[src/rtl/register_file_wb.sv]
// RV32I integer register file on the writeback interface: commits on the rising edge and serves two zero-latency decode reads with optional same-cycle bypass.
// No backpressure: a write is accepted on every edge it is presented. Also carries debug read, commit counter and last-commit capture.
module register_file_wb #(
    parameter int XLEN   = 32,
    parameter int NREG   = 32,
    parameter int AW     = 5,
    parameter int BYPASS = 1
) (
    input  logic            clk,
    input  logic            rst,
    input  logic            RegWriteW,
    input  logic [AW-1:0]   RD_W,
    input  logic [XLEN-1:0] ResultW,
    input  logic [AW-1:0]   A1,
    input  logic [AW-1:0]   A2,
    output logic [XLEN-1:0] RD1,
    output logic [XLEN-1:0] RD2,
    input  logic [AW-1:0]   dbg_addr,
    output logic [XLEN-1:0] dbg_data,
    output logic [31:0]     wb_count,
    output logic [AW-1:0]   last_rd,
    output logic [XLEN-1:0] last_data
);

    logic [XLEN-1:0] r_regs [NREG];
    logic [31:0]     r_wb_count;
    logic [AW-1:0]   r_last_rd;
    logic [XLEN-1:0] r_last_data;

    logic w_commit;
    logic w_byp1;
    logic w_byp2;

    // Writes to x0 are dropped entirely, so bookkeeping only tracks real commits.
    assign w_commit = RegWriteW && (RD_W != '0);

    always_ff @(posedge clk or posedge rst) begin
        if (rst) begin
            for (int i = 0; i < NREG; i++) begin
                r_regs[i] <= '0;
            end
            r_wb_count  <= '0;
            r_last_rd   <= '0;
            r_last_data <= '0;
        end else if (w_commit) begin
            r_regs[RD_W] <= ResultW;
            r_wb_count   <= r_wb_count + 32'd1;
            r_last_rd    <= RD_W;
            r_last_data  <= ResultW;
        end
    end

    assign w_byp1 = (BYPASS != 0) && RegWriteW && (RD_W == A1);
    assign w_byp2 = (BYPASS != 0) && RegWriteW && (RD_W == A2);

    always_comb begin
        RD1 = r_regs[A1];
        if (A1 == '0) begin
            RD1 = '0;
        end else if (w_byp1) begin
            RD1 = ResultW;
        end
    end

    always_comb begin
        RD2 = r_regs[A2];
        if (A2 == '0) begin
            RD2 = '0;
        end else if (w_byp2) begin
            RD2 = ResultW;
        end
    end

    // Debug port shows committed state only.
    always_comb begin
        dbg_data = r_regs[dbg_addr];
        if (dbg_addr == '0) begin
            dbg_data = '0;
        end
    end

    assign wb_count  = r_wb_count;
    assign last_rd   = r_last_rd;
    assign last_data = r_last_data;

endmodule

[config.mk]
export PLATFORM = asap7
export DESIGN_NAME = register_file_wb
export DESIGN_NICKNAME = d
export VERILOG_FILES = /design/src/rtl/register_file_wb.sv
export SDC_FILE = /design/constraint.sdc
export NUM_CORES = 2
export LEC_CHECK = 0
export BUFFER_PORTS_ARGS = -buffer_cell BUFx2_ASAP7_75t_R
export CAP_MARGIN = 20
export CORE_MARGIN = 0.5
export CORE_UTILIZATION = 65
export CORNER = WC
export CTS_BUF_LIST = BUFx8_ASAP7_75t_R
export DETAILED_ROUTE_END_ITERATION = 8
export PLACE_DENSITY_LB_ADDON = 0.1
export SLEW_MARGIN = 30
export SYNTH_ARGS = -nofsm -noshare
export SYNTH_HDL_FRONTEND = slang
export SYNTH_SLANG_ARGS = --single-unit
[constraint.sdc]
# times in ps, capacitances in fF
create_clock -name clk -period 7110 [get_ports clk]
set_input_delay 1422 -clock clk [delete_from_list [all_inputs] [get_ports clk]]
set_output_delay 1422 -clock clk [all_outputs]
set_load 1 [all_outputs]
[asap7_excerpts/config.mk]
# Some lines of asap7/config.mk
# A value set with ?= is a default, which the design's own settings replace.
export DONT_USE_CELLS          = *x1p*_ASAP7* *xp*_ASAP7*
export DONT_USE_CELLS          += SDF* ICG*
export IO_PLACER_H             ?= M4
export IO_PLACER_V             ?= M5
export MIN_ROUTING_LAYER       ?= M2
export MIN_CLK_ROUTING_LAYER   ?= M4
export MAX_ROUTING_LAYER       ?= M7
[asap7_excerpts/tech.lef]
# Some lines of asap7/lef/asap7_tech_1x_201209.lef
LAYER M2
  TYPE ROUTING ;
  DIRECTION HORIZONTAL ;
  WIDTH 0.018 ;
  PITCH 0.045 0.036 ;
END M2
LAYER M3
  TYPE ROUTING ;
  DIRECTION VERTICAL ;
  PITCH 0.036 ;
  WIDTH 0.018 ;
END M3
LAYER M4
  TYPE ROUTING ;
  DIRECTION HORIZONTAL ;
  PITCH 0.048 ;
  WIDTH 0.024 ;
END M4
LAYER M5
  TYPE ROUTING ;
  DIRECTION VERTICAL ;
  PITCH 0.048 ;
  WIDTH 0.024 ;
END M5
LAYER M6
  TYPE ROUTING ;
  DIRECTION HORIZONTAL ;
  PITCH 0.064 ;
  WIDTH 0.032 ;
END M6
LAYER M7
  TYPE ROUTING ;
  DIRECTION VERTICAL ;
  PITCH 0.064 ;
  WIDTH 0.032 ;
  TYPE ROUTING ;
  DIRECTION VERTICAL ;
END M7
# Some lines of asap7/lef/asap7sc7p5t_28_R_1x_220121a.lef
SITE asap7sc7p5t
  CLASS CORE ;
  SIZE 0.054 BY 0.270 ;
END asap7sc7p5t
[asap7_excerpts/setRC.tcl]
# Some lines of asap7/setRC.tcl
# Resistance in kohm and capacitance in fF, per um of wire. Final timing uses extracted values instead.
set_layer_rc -layer M2 -resistance 4.62311E-02 -capacitance 1.84542E-01
set_layer_rc -layer M3 -resistance 3.63251E-02 -capacitance 1.53955E-01
set_layer_rc -layer M4 -resistance 2.03083E-02 -capacitance 1.89434E-01
set_layer_rc -layer M5 -resistance 1.93005E-02 -capacitance 1.71593E-01
set_layer_rc -layer M6 -resistance 1.18619E-02 -capacitance 1.76146E-01
set_layer_rc -layer M7 -resistance 1.25311E-02 -capacitance 1.47030E-01
set_wire_rc -signal -resistance 3.23151E-02 -capacitance 1.73323E-01
set_wire_rc -clock -resistance 5.13971E-02 -capacitance 1.44549E-01
[asap7_excerpts/cells.lib]
/* Parts of the Liberty data used for synthesis and timing (excerpt, values as in the source).
   Cells: for some kinds of gate, the type with the most total area after synthesis. Some cells of
   the worst setup path after synthesis are included. Some of that path's arcs have their delay
   table, with only the index points near the path's slews and loads. Of an arc's conditions, only
   those that set its delay on the path are kept. Units and nominal conditions, the same in each
   file, are given once. Other cells, attributes and tables are omitted. */
/* asap7/lib/NLDM/asap7sc7p5t_AO_RVT_SS_nldm_211120.lib.gz */
library (asap7sc7p5t_AO_RVT_SS_nldm_211120) {
  delay_model : table_lookup;
  capacitive_load_unit (1,ff);
  leakage_power_unit : "1pW";
  time_unit : "1ps";
  voltage_unit : "1V";
  input_threshold_pct_fall : 50;
  input_threshold_pct_rise : 50;
  nom_temperature : 100;
  nom_voltage : 0.63;
  output_threshold_pct_fall : 50;
  output_threshold_pct_rise : 50;
  slew_lower_threshold_pct_fall : 10;
  slew_lower_threshold_pct_rise : 10;
  slew_upper_threshold_pct_fall : 90;
  slew_upper_threshold_pct_rise : 90;
  operating_conditions (PVT_0P63V_100C) {
    process : 1;
    temperature : 100;
    voltage : 0.63;
  }
  lu_table_template (delay_template_7x7_x1) {
    variable_1 : input_net_transition;
    variable_2 : total_output_net_capacitance;
  }
  cell (AO32x1_ASAP7_75t_R) {
    area : 0.11664;
    pin (Y) {
      direction : output;
      function : "(A1 * A2 * A3) + (B1 * B2)";
      timing () {
        related_pin : "A3";
        timing_sense : positive_unate;
        timing_type : combinational;
        when : "(A1 * A2 * B1 * !B2)";
        cell_fall (delay_template_7x7_x1) {
          index_1 ("10, 20");
          index_2 ("0.72, 1.44");
          values ( \
            "45.9461, 51.251", \
            "48.4796, 53.771" \
          );
        }
      }
    }
    pin (A1) {
      direction : input;
      capacitance : 0.466978;
    }
    pin (A2) {
      direction : input;
      capacitance : 0.382854;
    }
    pin (A3) {
      direction : input;
      capacitance : 0.431154;
    }
    pin (B1) {
      direction : input;
      capacitance : 0.415392;
    }
    pin (B2) {
      direction : input;
      capacitance : 0.373094;
    }
  }
}
/* asap7/lib/NLDM/asap7sc7p5t_INVBUF_RVT_SS_nldm_220122.lib.gz */
library (asap7sc7p5t_INVBUF_RVT_SS_nldm_211120) {
  lu_table_template (delay_template_7x7_x1) {
    variable_1 : input_net_transition;
    variable_2 : total_output_net_capacitance;
  }
  cell (BUFx2_ASAP7_75t_R) {
    area : 0.0729;
    leakage_power () {
      value : 1885.9;
    }
    pin (Y) {
      direction : output;
      function : "A";
      timing () {
        related_pin : "A";
        timing_sense : positive_unate;
        timing_type : combinational;
        cell_fall (delay_template_7x7_x1) {
          index_1 ("5, 10, 20, 40, 80");
          index_2 ("2.88, 5.76, 11.52, 23.04");
          values ( \
            "32.3373, 40.2369, 54.6986, 82.7959", \
            "33.9744, 41.8852, 56.3616, 84.4575", \
            "37.607, 45.5072, 60.0092, 88.1342", \
            "44.6455, 52.5143, 66.8659, 94.9252", \
            "56.051, 64.2226, 78.8034, 106.827" \
          );
        }
      }
    }
    pin (A) {
      direction : input;
      capacitance : 0.5065;
    }
  }
}
/* asap7/lib/NLDM/asap7sc7p5t_OA_RVT_SS_nldm_211120.lib.gz */
library (asap7sc7p5t_OA_RVT_SS_nldm_211120) {
  lu_table_template (delay_template_7x7_x1) {
    variable_1 : input_net_transition;
    variable_2 : total_output_net_capacitance;
  }
  cell (OA211x2_ASAP7_75t_R) {
    area : 0.11664;
    leakage_power () {
      value : 2244.72;
    }
    pin (Y) {
      direction : output;
      function : "(A1 * B * C) + (A2 * B * C)";
      timing () {
        related_pin : "B";
        timing_sense : positive_unate;
        timing_type : combinational;
        when : "(A1 * A2 * C)";
        cell_fall (delay_template_7x7_x1) {
          index_1 ("20, 40");
          index_2 ("1.44, 2.88, 5.76");
          values ( \
            "57.5715, 63.7942, 73.5612", \
            "64.5959, 70.8144, 80.6286" \
          );
        }
      }
    }
    pin (A1) {
      direction : input;
      capacitance : 0.452518;
    }
    pin (A2) {
      direction : input;
      capacitance : 0.481403;
    }
    pin (B) {
      direction : input;
      capacitance : 0.364942;
    }
    pin (C) {
      direction : input;
      capacitance : 0.375156;
    }
  }
  cell (OA21x2_ASAP7_75t_R) {
    area : 0.10206;
    pin (Y) {
      direction : output;
      function : "(A1 * B) + (A2 * B)";
      timing () {
        related_pin : "A2";
        timing_sense : positive_unate;
        timing_type : combinational;
        cell_fall (delay_template_7x7_x1) {
          index_1 ("10, 20, 40");
          index_2 ("1.44, 2.88, 5.76");
          values ( \
            "37.5115, 42.8057, 51.4947", \
            "40.2472, 45.5464, 54.2292", \
            "46.4492, 51.7218, 60.1648" \
          );
        }
      }
    }
    pin (A1) {
      direction : input;
      capacitance : 0.513005;
    }
    pin (A2) {
      direction : input;
      capacitance : 0.542924;
    }
    pin (B) {
      direction : input;
      capacitance : 0.531608;
    }
  }
}
/* asap7/lib/NLDM/asap7sc7p5t_SEQ_RVT_SS_nldm_220123.lib */
library (asap7sc7p5t_SEQ_RVT_SS_nldm_220123) {
  cell (DFFASRHQNx1_ASAP7_75t_R) {
    area : 0.37908;
    leakage_power () {
      value : 4004.39;
    }
    pin (QN) {
      direction : output;
      function : "IQN";
    }
    pin (CLK) {
      direction : input;
      capacitance : 0.433982;
    }
    pin (D) {
      direction : input;
      capacitance : 0.527811;
    }
    pin (RESETN) {
      direction : input;
      capacitance : 0.704025;
    }
    pin (SETN) {
      direction : input;
      capacitance : 1.02641;
    }
    ff (IQN,IQNN) {
      clear : "!SETN";
      clocked_on : "CLK";
      next_state : "!D";
      preset : "!RESETN";
    }
  }
}
/* asap7/lib/NLDM/asap7sc7p5t_SIMPLE_RVT_SS_nldm_211120.lib.gz */
library (asap7sc7p5t_SIMPLE_RVT_SS_nldm_211120) {
  lu_table_template (delay_template_7x7_x1) {
    variable_1 : input_net_transition;
    variable_2 : total_output_net_capacitance;
  }
  cell (NAND2x1_ASAP7_75t_R) {
    area : 0.08748;
    leakage_power () {
      value : 1019.9;
    }
    pin (Y) {
      direction : output;
      function : "(!A) + (!B)";
    }
    pin (A) {
      direction : input;
      capacitance : 0.924899;
    }
    pin (B) {
      direction : input;
      capacitance : 0.924444;
    }
  }
  cell (OR3x1_ASAP7_75t_R) {
    area : 0.08748;
    pin (Y) {
      direction : output;
      function : "(A) + (B) + (C)";
      timing () {
        related_pin : "C";
        timing_sense : positive_unate;
        timing_type : combinational;
        cell_fall (delay_template_7x7_x1) {
          index_1 ("10, 20, 40");
          index_2 ("0.72, 1.44, 2.88");
          values ( \
            "44.2832, 49.8127, 58.8612", \
            "46.2898, 51.8108, 60.8392", \
            "49.9615, 55.4759, 64.4735" \
          );
        }
      }
    }
    pin (A) {
      direction : input;
      capacitance : 0.549179;
    }
    pin (B) {
      direction : input;
      capacitance : 0.510903;
    }
    pin (C) {
      direction : input;
      capacitance : 0.511424;
    }
  }
}
**Word-level counts from Yosys, hierarchy flattened**

Cells that the tools add are included.

- Add/subtract/negate cells: 1
- $lt $le $gt $ge: 5
- Eq/ne operators: 2
- Multiplexer cells: 17
- Bitwise operators: 4
- Reduce and logical (&&, ||, !) cells: 8

Operator list:

| kind | count |
|---|---|
| bitwise mux 1024 bit | 1 |
| binary-select mux 32 bit (select 5 bit) | 3 |
| 2-to-1 mux 32 bit | 12 |
| demux 32 bit (select 5 bit) | 1 |
| adder 32 x 1 -> 32 bit, second input constant | 1 |
| >= comparator 6 bit, second input constant | 4 |
| inverter 5 -> 6 bit | 4 |
| logical NOT 5 bit | 3 |
| == test 5 bit | 2 |
| < comparator 6 x 1 -> 1 bit, second input constant | 1 |
| nonzero test 5 bit | 1 |
| logical AND 1 bit | 4 |

- Register bits: 1093
- Bits of input ports: 55
- Output and inout bits: 165
- Word-level logic and storage cells: 72

**Depth between registers and ports, before layout**

- Word-level depth: 6
- Mapped depth: 9
- Mapped depth without buffers: 6

**Worst setup path after synthesis**

OpenSTA, ideal clock, no wires.

- Path type: input to output
- Start: in dbg_addr[1]
- End: out dbg_data[11]
- Data arrival time: 1798.6 ps
- Data required time: 5688.0 ps
- Path slack: 3889.4 ps
- Cell stages on the path: 8
- Buffers on the path: 4
- Path through: BUFx2 BUFx2 BUFx2 BUFx2 OA211x2 OR3x1 AO32x1 OA21x2

- Longest elaborated chain between the ends: 5
- Elaborated cells between the ends (all ways): 6
- Those cells by class: mux: 4; bitwise: 1; reduce/logical: 1

RTL lines:

| what | RTL line | text |
|---|---|---|
| start: declaration | 18 | `input logic [AW-1:0] dbg_addr,` |
| inverter 5 -> 6 bit (not written as such) | 76 | `dbg_data = r_regs[dbg_addr];` |
| binary-select mux 32 bit (select 5 bit) | 76 |  |
| 2-to-1 mux 32 bit (not written as such) (2 in series) | 76 |  |
| 2-to-1 mux 32 bit (*) | 77 | `if (dbg_addr == '0) begin` |
| end: declaration | 19 | `output logic [XLEN-1:0] dbg_data,` |

Every way passes the cells marked *; elsewhere a longest branch is shown, timed or not. The select of a mux whose other input is x is not followed.

**Worst setup path after layout**

- Start: in A1[0]
- End: out RD1[11]

- Longest elaborated chain between the ends: 6
- Elaborated cells between the ends (all ways): 9
- Those cells by class: eq/ne: 1; mux: 5; bitwise: 1; reduce/logical: 2

RTL lines:

| what | RTL line | text |
|---|---|---|
| start: declaration | 14 | `input logic [AW-1:0] A1,` |
| inverter 5 -> 6 bit (not written as such) | 57 | `RD1 = r_regs[A1];` |
| binary-select mux 32 bit (select 5 bit) | 57 |  |
| 2-to-1 mux 32 bit (not written as such) (2 in series) | 57 |  |
| 2-to-1 mux 32 bit | 60 | `end else if (w_byp1) begin` |
| 2-to-1 mux 32 bit (*) | 58 | `if (A1 == '0) begin` |
| end: declaration | 16 | `output logic [XLEN-1:0] RD1,` |

Marks and branches as above.

**Use of the excerpt's cells after synthesis**

Cells by type:

| cell | count | total area (µm²) |
|---|---|---|
| DFFASRHQNx1 | 1061 | 402.204 |
| NAND2x1 | 1782 | 155.889 |
| OA211x2 | 1239 | 144.517 |
| OA21x2 | 1218 | 124.309 |
| BUFx2 | 946 | 68.963 |
| OR3x1 | 397 | 34.730 |
| AO32x1 | 46 | 5.365 |
| other types (30) | 2389 | 199.863 |
| all cells | 9078 | 1135.840 |

**Worst setup path after synthesis, arc by arc**

OpenSTA, ideal clock, no wires.

- Path type: input to output
- Input arrival: 1422.0 ps

Arcs:

| cell | timing arc | edges | input slew (ps) | load capacitance (fF) | arc delay (ps) | arrival at the output (ps) |
|---|---|---|---|---|---|---|
| BUFx2 | A -> Y | fall -> fall | 0.0 | 5.14 | 36.9 | 1458.9 |
| BUFx2 | A -> Y | fall -> fall | 32.5 | 5.05 | 48.0 | 1506.8 |
| BUFx2 | A -> Y | fall -> fall | 32.3 | 8.83 | 57.5 | 1564.3 |
| BUFx2 | A -> Y | fall -> fall | 50.4 | 3.84 | 50.3 | 1614.6 |
| OA211x2 | B -> Y | fall -> fall | 27.2 | 0.51 | 56.1 | 1670.7 |
| OR3x1 | C -> Y | fall -> fall | 19.7 | 0.43 | 44.0 | 1714.7 |
| AO32x1 | A3 -> Y | fall -> fall | 16.0 | 0.54 | 46.2 | 1760.8 |
| OA21x2 | A2 -> Y | fall -> fall | 16.9 | 1.00 | 37.8 | 1798.6 |

- Data arrival time: 1798.6 ps
- Data required time: 5688.0 ps
- Path slack: 3889.4 ps

==> results.py <==
metrics = {
    "route": {
        "routedLengthm2_um": 9768,
        "vias_per_cell": 9.773,
        "drtIter0Drc": 3669,
        "ant_nets": 0,
        "finalWirelength_um": 40860,
        "dr_wl_m4_um": 10450,
        "drt_pass1_iterations": 6,
        "wl_m3_um": 18280,
        "drc_errors": 0,
        "wl_per_cell_um": 3.915,
        "routed-via-count": 102009,
    },
    "logic_synthesis": {
        "synth.most_common_cell": "NAND2x1",
        "ys_top_cells_by_count": "NAND2x1 (1782), OA211x2 (1239), OA21x2 (1218)",
        "synth_async_sr_flop_share_pct": 100.0,
        "synth.area.top_cells": "DFFASRHQNx1 (35%), NAND2x1 (14%), OA211x2 (13%)",
        "ys_seq_area_share_pct": 35.41,
        "synth.distinct_cells": 37,
        "syn_area_um2": 1136,
        "yosys.area.top_type_share_pct": 35.41,
        "ys_ff_latch": 1061,
        "syn_inst": 9078,
        "synth_top_area_cell": "DFFASRHQNx1",
        "synth-main-ff-cell": "DFFASRHQNx1",
        "yosysWarnings": 1,
        "syn_avg_cell_area_um2": 0.1251,
    },
    "timing": {
        "fin_setup_tns_ps": 0,
        "whs_ps": 102.1,
        "skew_ps": 4.542,
        "finalWorstPathRequiredPeriod_ps": 3783,
        "worst_pin_slew_ps": 251.0,
        "period_share_pct": 53.21,
        "fmax_mhz": 264.3,
        "rsz0062_at_grt": "false",
        "slew_violations": 0,
        "relSlewSlack_pct": 21.57,
        "setup_violations": 0,
        "hold_violations": 0,
    },
    "floorplan": {
        "core_um2": 1736,
        "die-height_um": 42.80,
        "initial_core_util_pct": 65.44,
        "die_area_um2": 1832,
        "ios": 220,
        "die_x_um": 42.80,
        "rows": 154,
    },
    "clock_network": {
        "cts_buffer_depth": 3,
        "cts_root_buffer": "BUFx8",
        "h-tree-depth": 4,
        "cts_inserted_buffers": 141,
        "cts.sinks": 1061,
        "cts_hold_buf": 0,
        "path_clk_slew_ps": 21,
        "insertion_delay_ps": 162,
        "postCtsResizedCells": 0,
        "cts_tree": "built",
        "cts_setup_buffers": 0,
    },
    "grt": {
        "grt_overflow_total": 0,
        "grt_pass1_vias": 83617,
        "grt_pass1_wl_um": 56070,
        "grt_usage_pct": 25.63,
        "grt_max_degree": 91,
    },
    "critical_path": {
        "path_class": "in2out",
        "crit_required_ps": 5688,
        "arrival_ps": 2361,
        "worst_setup_path_start_kind": "input pin",
        "cp-end-kind": "output port",
        "critPathMaxFanout": 69,
    },
    "run_status": {
        "run_status": "completed",
    },
    "pwr": {
        "power_mw": 0.5167,
        "p_per_area_nw_per_um2": 416.8,
        "peakVddDrop_mv": 0.1815,
        "p_leak_nw": 12110,
    },
    "job": {
        "cap_violations": 0,
    },
    "finish": {
        "drive_above_1_share_pct": 36.55,
        "syn_to_final_growth_pct": 9.139,
        "antennaDiodeCount": 0,
        "fin_nets": 9994,
    },
    "worst_hold_path": {
        "hold_class": "reg2reg",
    },
    "placement": {
        "dp.final_hpwl_um": 24950,
        "place_congestion": 0.6380,
        "port_buffers": 219,
    },
}
-- sequential cells by signal (all words and copies together) (netlist names) --
signal     flops
last_rd        5
r_regs       992
last_data     32
wb_count      32
-- where the power goes --
group          switching, mW  internal (mW)  leakage [nW]  total [mW]
Sequential            0.0303          0.166          2830       0.199
Combinational         0.0825          0.100          8620       0.191
Clock                 0.0551         0.0705           655       0.126
-- worst max-delay path: stages --
cell     delay [ps]
BUFx8            51
BUFx5            90
BUFx5            59
BUFx16f          45
BUFx16f          44
BUFx5           105
BUFx5           124
NAND2x1          26
OA211x2          65
OA21x2           40
OR4x1            64
AND3x1           32
OR2x2            49
BUFx2            39
-- final timing paths --
check / cells past startpoint / from / endpoint / slack [ps]
min in group asynchronous: 2 / rst / last_data[16] / 1301
setup / recovery: 14 / A1[0] / RD1[11] / 3327
setup reg to reg: 6 / wb_count[1] / wb_count[29] / 6574
max in group asynchronous: 9 / rst / r_regs[443] / 5228
hold / removal: 2 / last_rd[1] / last_rd[1] / 102
hold reg to reg: 2 / last_rd[1] / last_rd[1] / 102
-- cell families after synthesis --
logic type / after synthesis / synth area share (%)
flops: 1061 / 35.41
xor+xnor: 38 / 0.5417
buf+inv: 1680 / 9.009
compound gates: 3451 / 32.87
simple gates: 2847 / 22.17
other cells: 1 / 0.003851
-- metrics by stage --
step	util [%]	worst slack, ps	cells	instance area, µm²
6_report	71.42	3327	10438	1240
3_3_place_gp	66.88	3290	9996	1161
5_1_grt	71.42	3330	10438	1240
2_1_floorplan	-	443.4	10138	1182
4_1_cts	69.82	3288	10329	1212
3_5_place_dp	67.73	3285	10073	1176
-- cells in the final DEF, fill, tap and decap left out, types with 7 or more instances in the layout --
cell | synthesis | layout
DFFASRHQNx1 | 1061 | 1061
AOI211x1 | 70 | 70
OA211x2 | 1239 | 1239
OAI21x1 | 16 | 16
OA22x2 | 14 | 14
AO32x1 | 46 | 46
AND2x2 | 199 | 199
OR4x1 | 108 | 108
BUFx5 | 0 | 74
BUFx10 | 0 | 16
INVx4 | 0 | 13
BUFx2 | 946 | 297
OA33x2 | 7 | 7
OR2x2 | 91 | 91
INVx2 | 1 | 14
INVx3 | 0 | 16
BUFx4f | 0 | 7
BUFx16f | 0 | 66
OR5x1 | 29 | 29
NOR2x1 | 41 | 41
BUFx6f | 1 | 71
XNOR2x2 | 34 | 34
AO22x1 | 14 | 14
NAND2x1 | 1782 | 1782
AO21x1 | 704 | 704
BUFx8 | 0 | 191
INVx1 | 706 | 733
OR3x1 | 397 | 397
AO221x1 | 91 | 91
TIEHIx1 | 1 | 1061
AND4x1 | 10 | 10
BUFx12 | 0 | 8
AOI22x1 | 12 | 12
BUFx3 | 26 | 58
OA21x2 | 1218 | 1218
AND3x1 | 187 | 187
BUFx12f | 0 | 25
-- metal layers --
layer  GRT usage, %  vias to the layer above  part of all wire (%)
M1                -                    32371                     -
M2            56.02                    53652                    24
M3            48.33                    13907                    45
M4            15.13                     1902                    26
M5            8.032                      160                   5.3
M6                0                       17                  0.38
M7          0.07191                        -                 0.076
-- layout make-up --
| type | instances | area, µm² |
|---|---|---|
| clock inverters | 71 | 3.922 |
| clock buffers | 185 | 32.37 |
| well taps | 386 | 11.26 |
| multi-input cells | 6336 | 631.3 |
| fillers | 9191 | 496.0 |
| inverters | 707 | 31.48 |
| tie cells | 1061 | 46.41 |
| repair buffers | 631 | 80.74 |
| flip-flops and latches | 1061 | 402.2 |
Note: power is estimated with default switching activity, not from simulation.
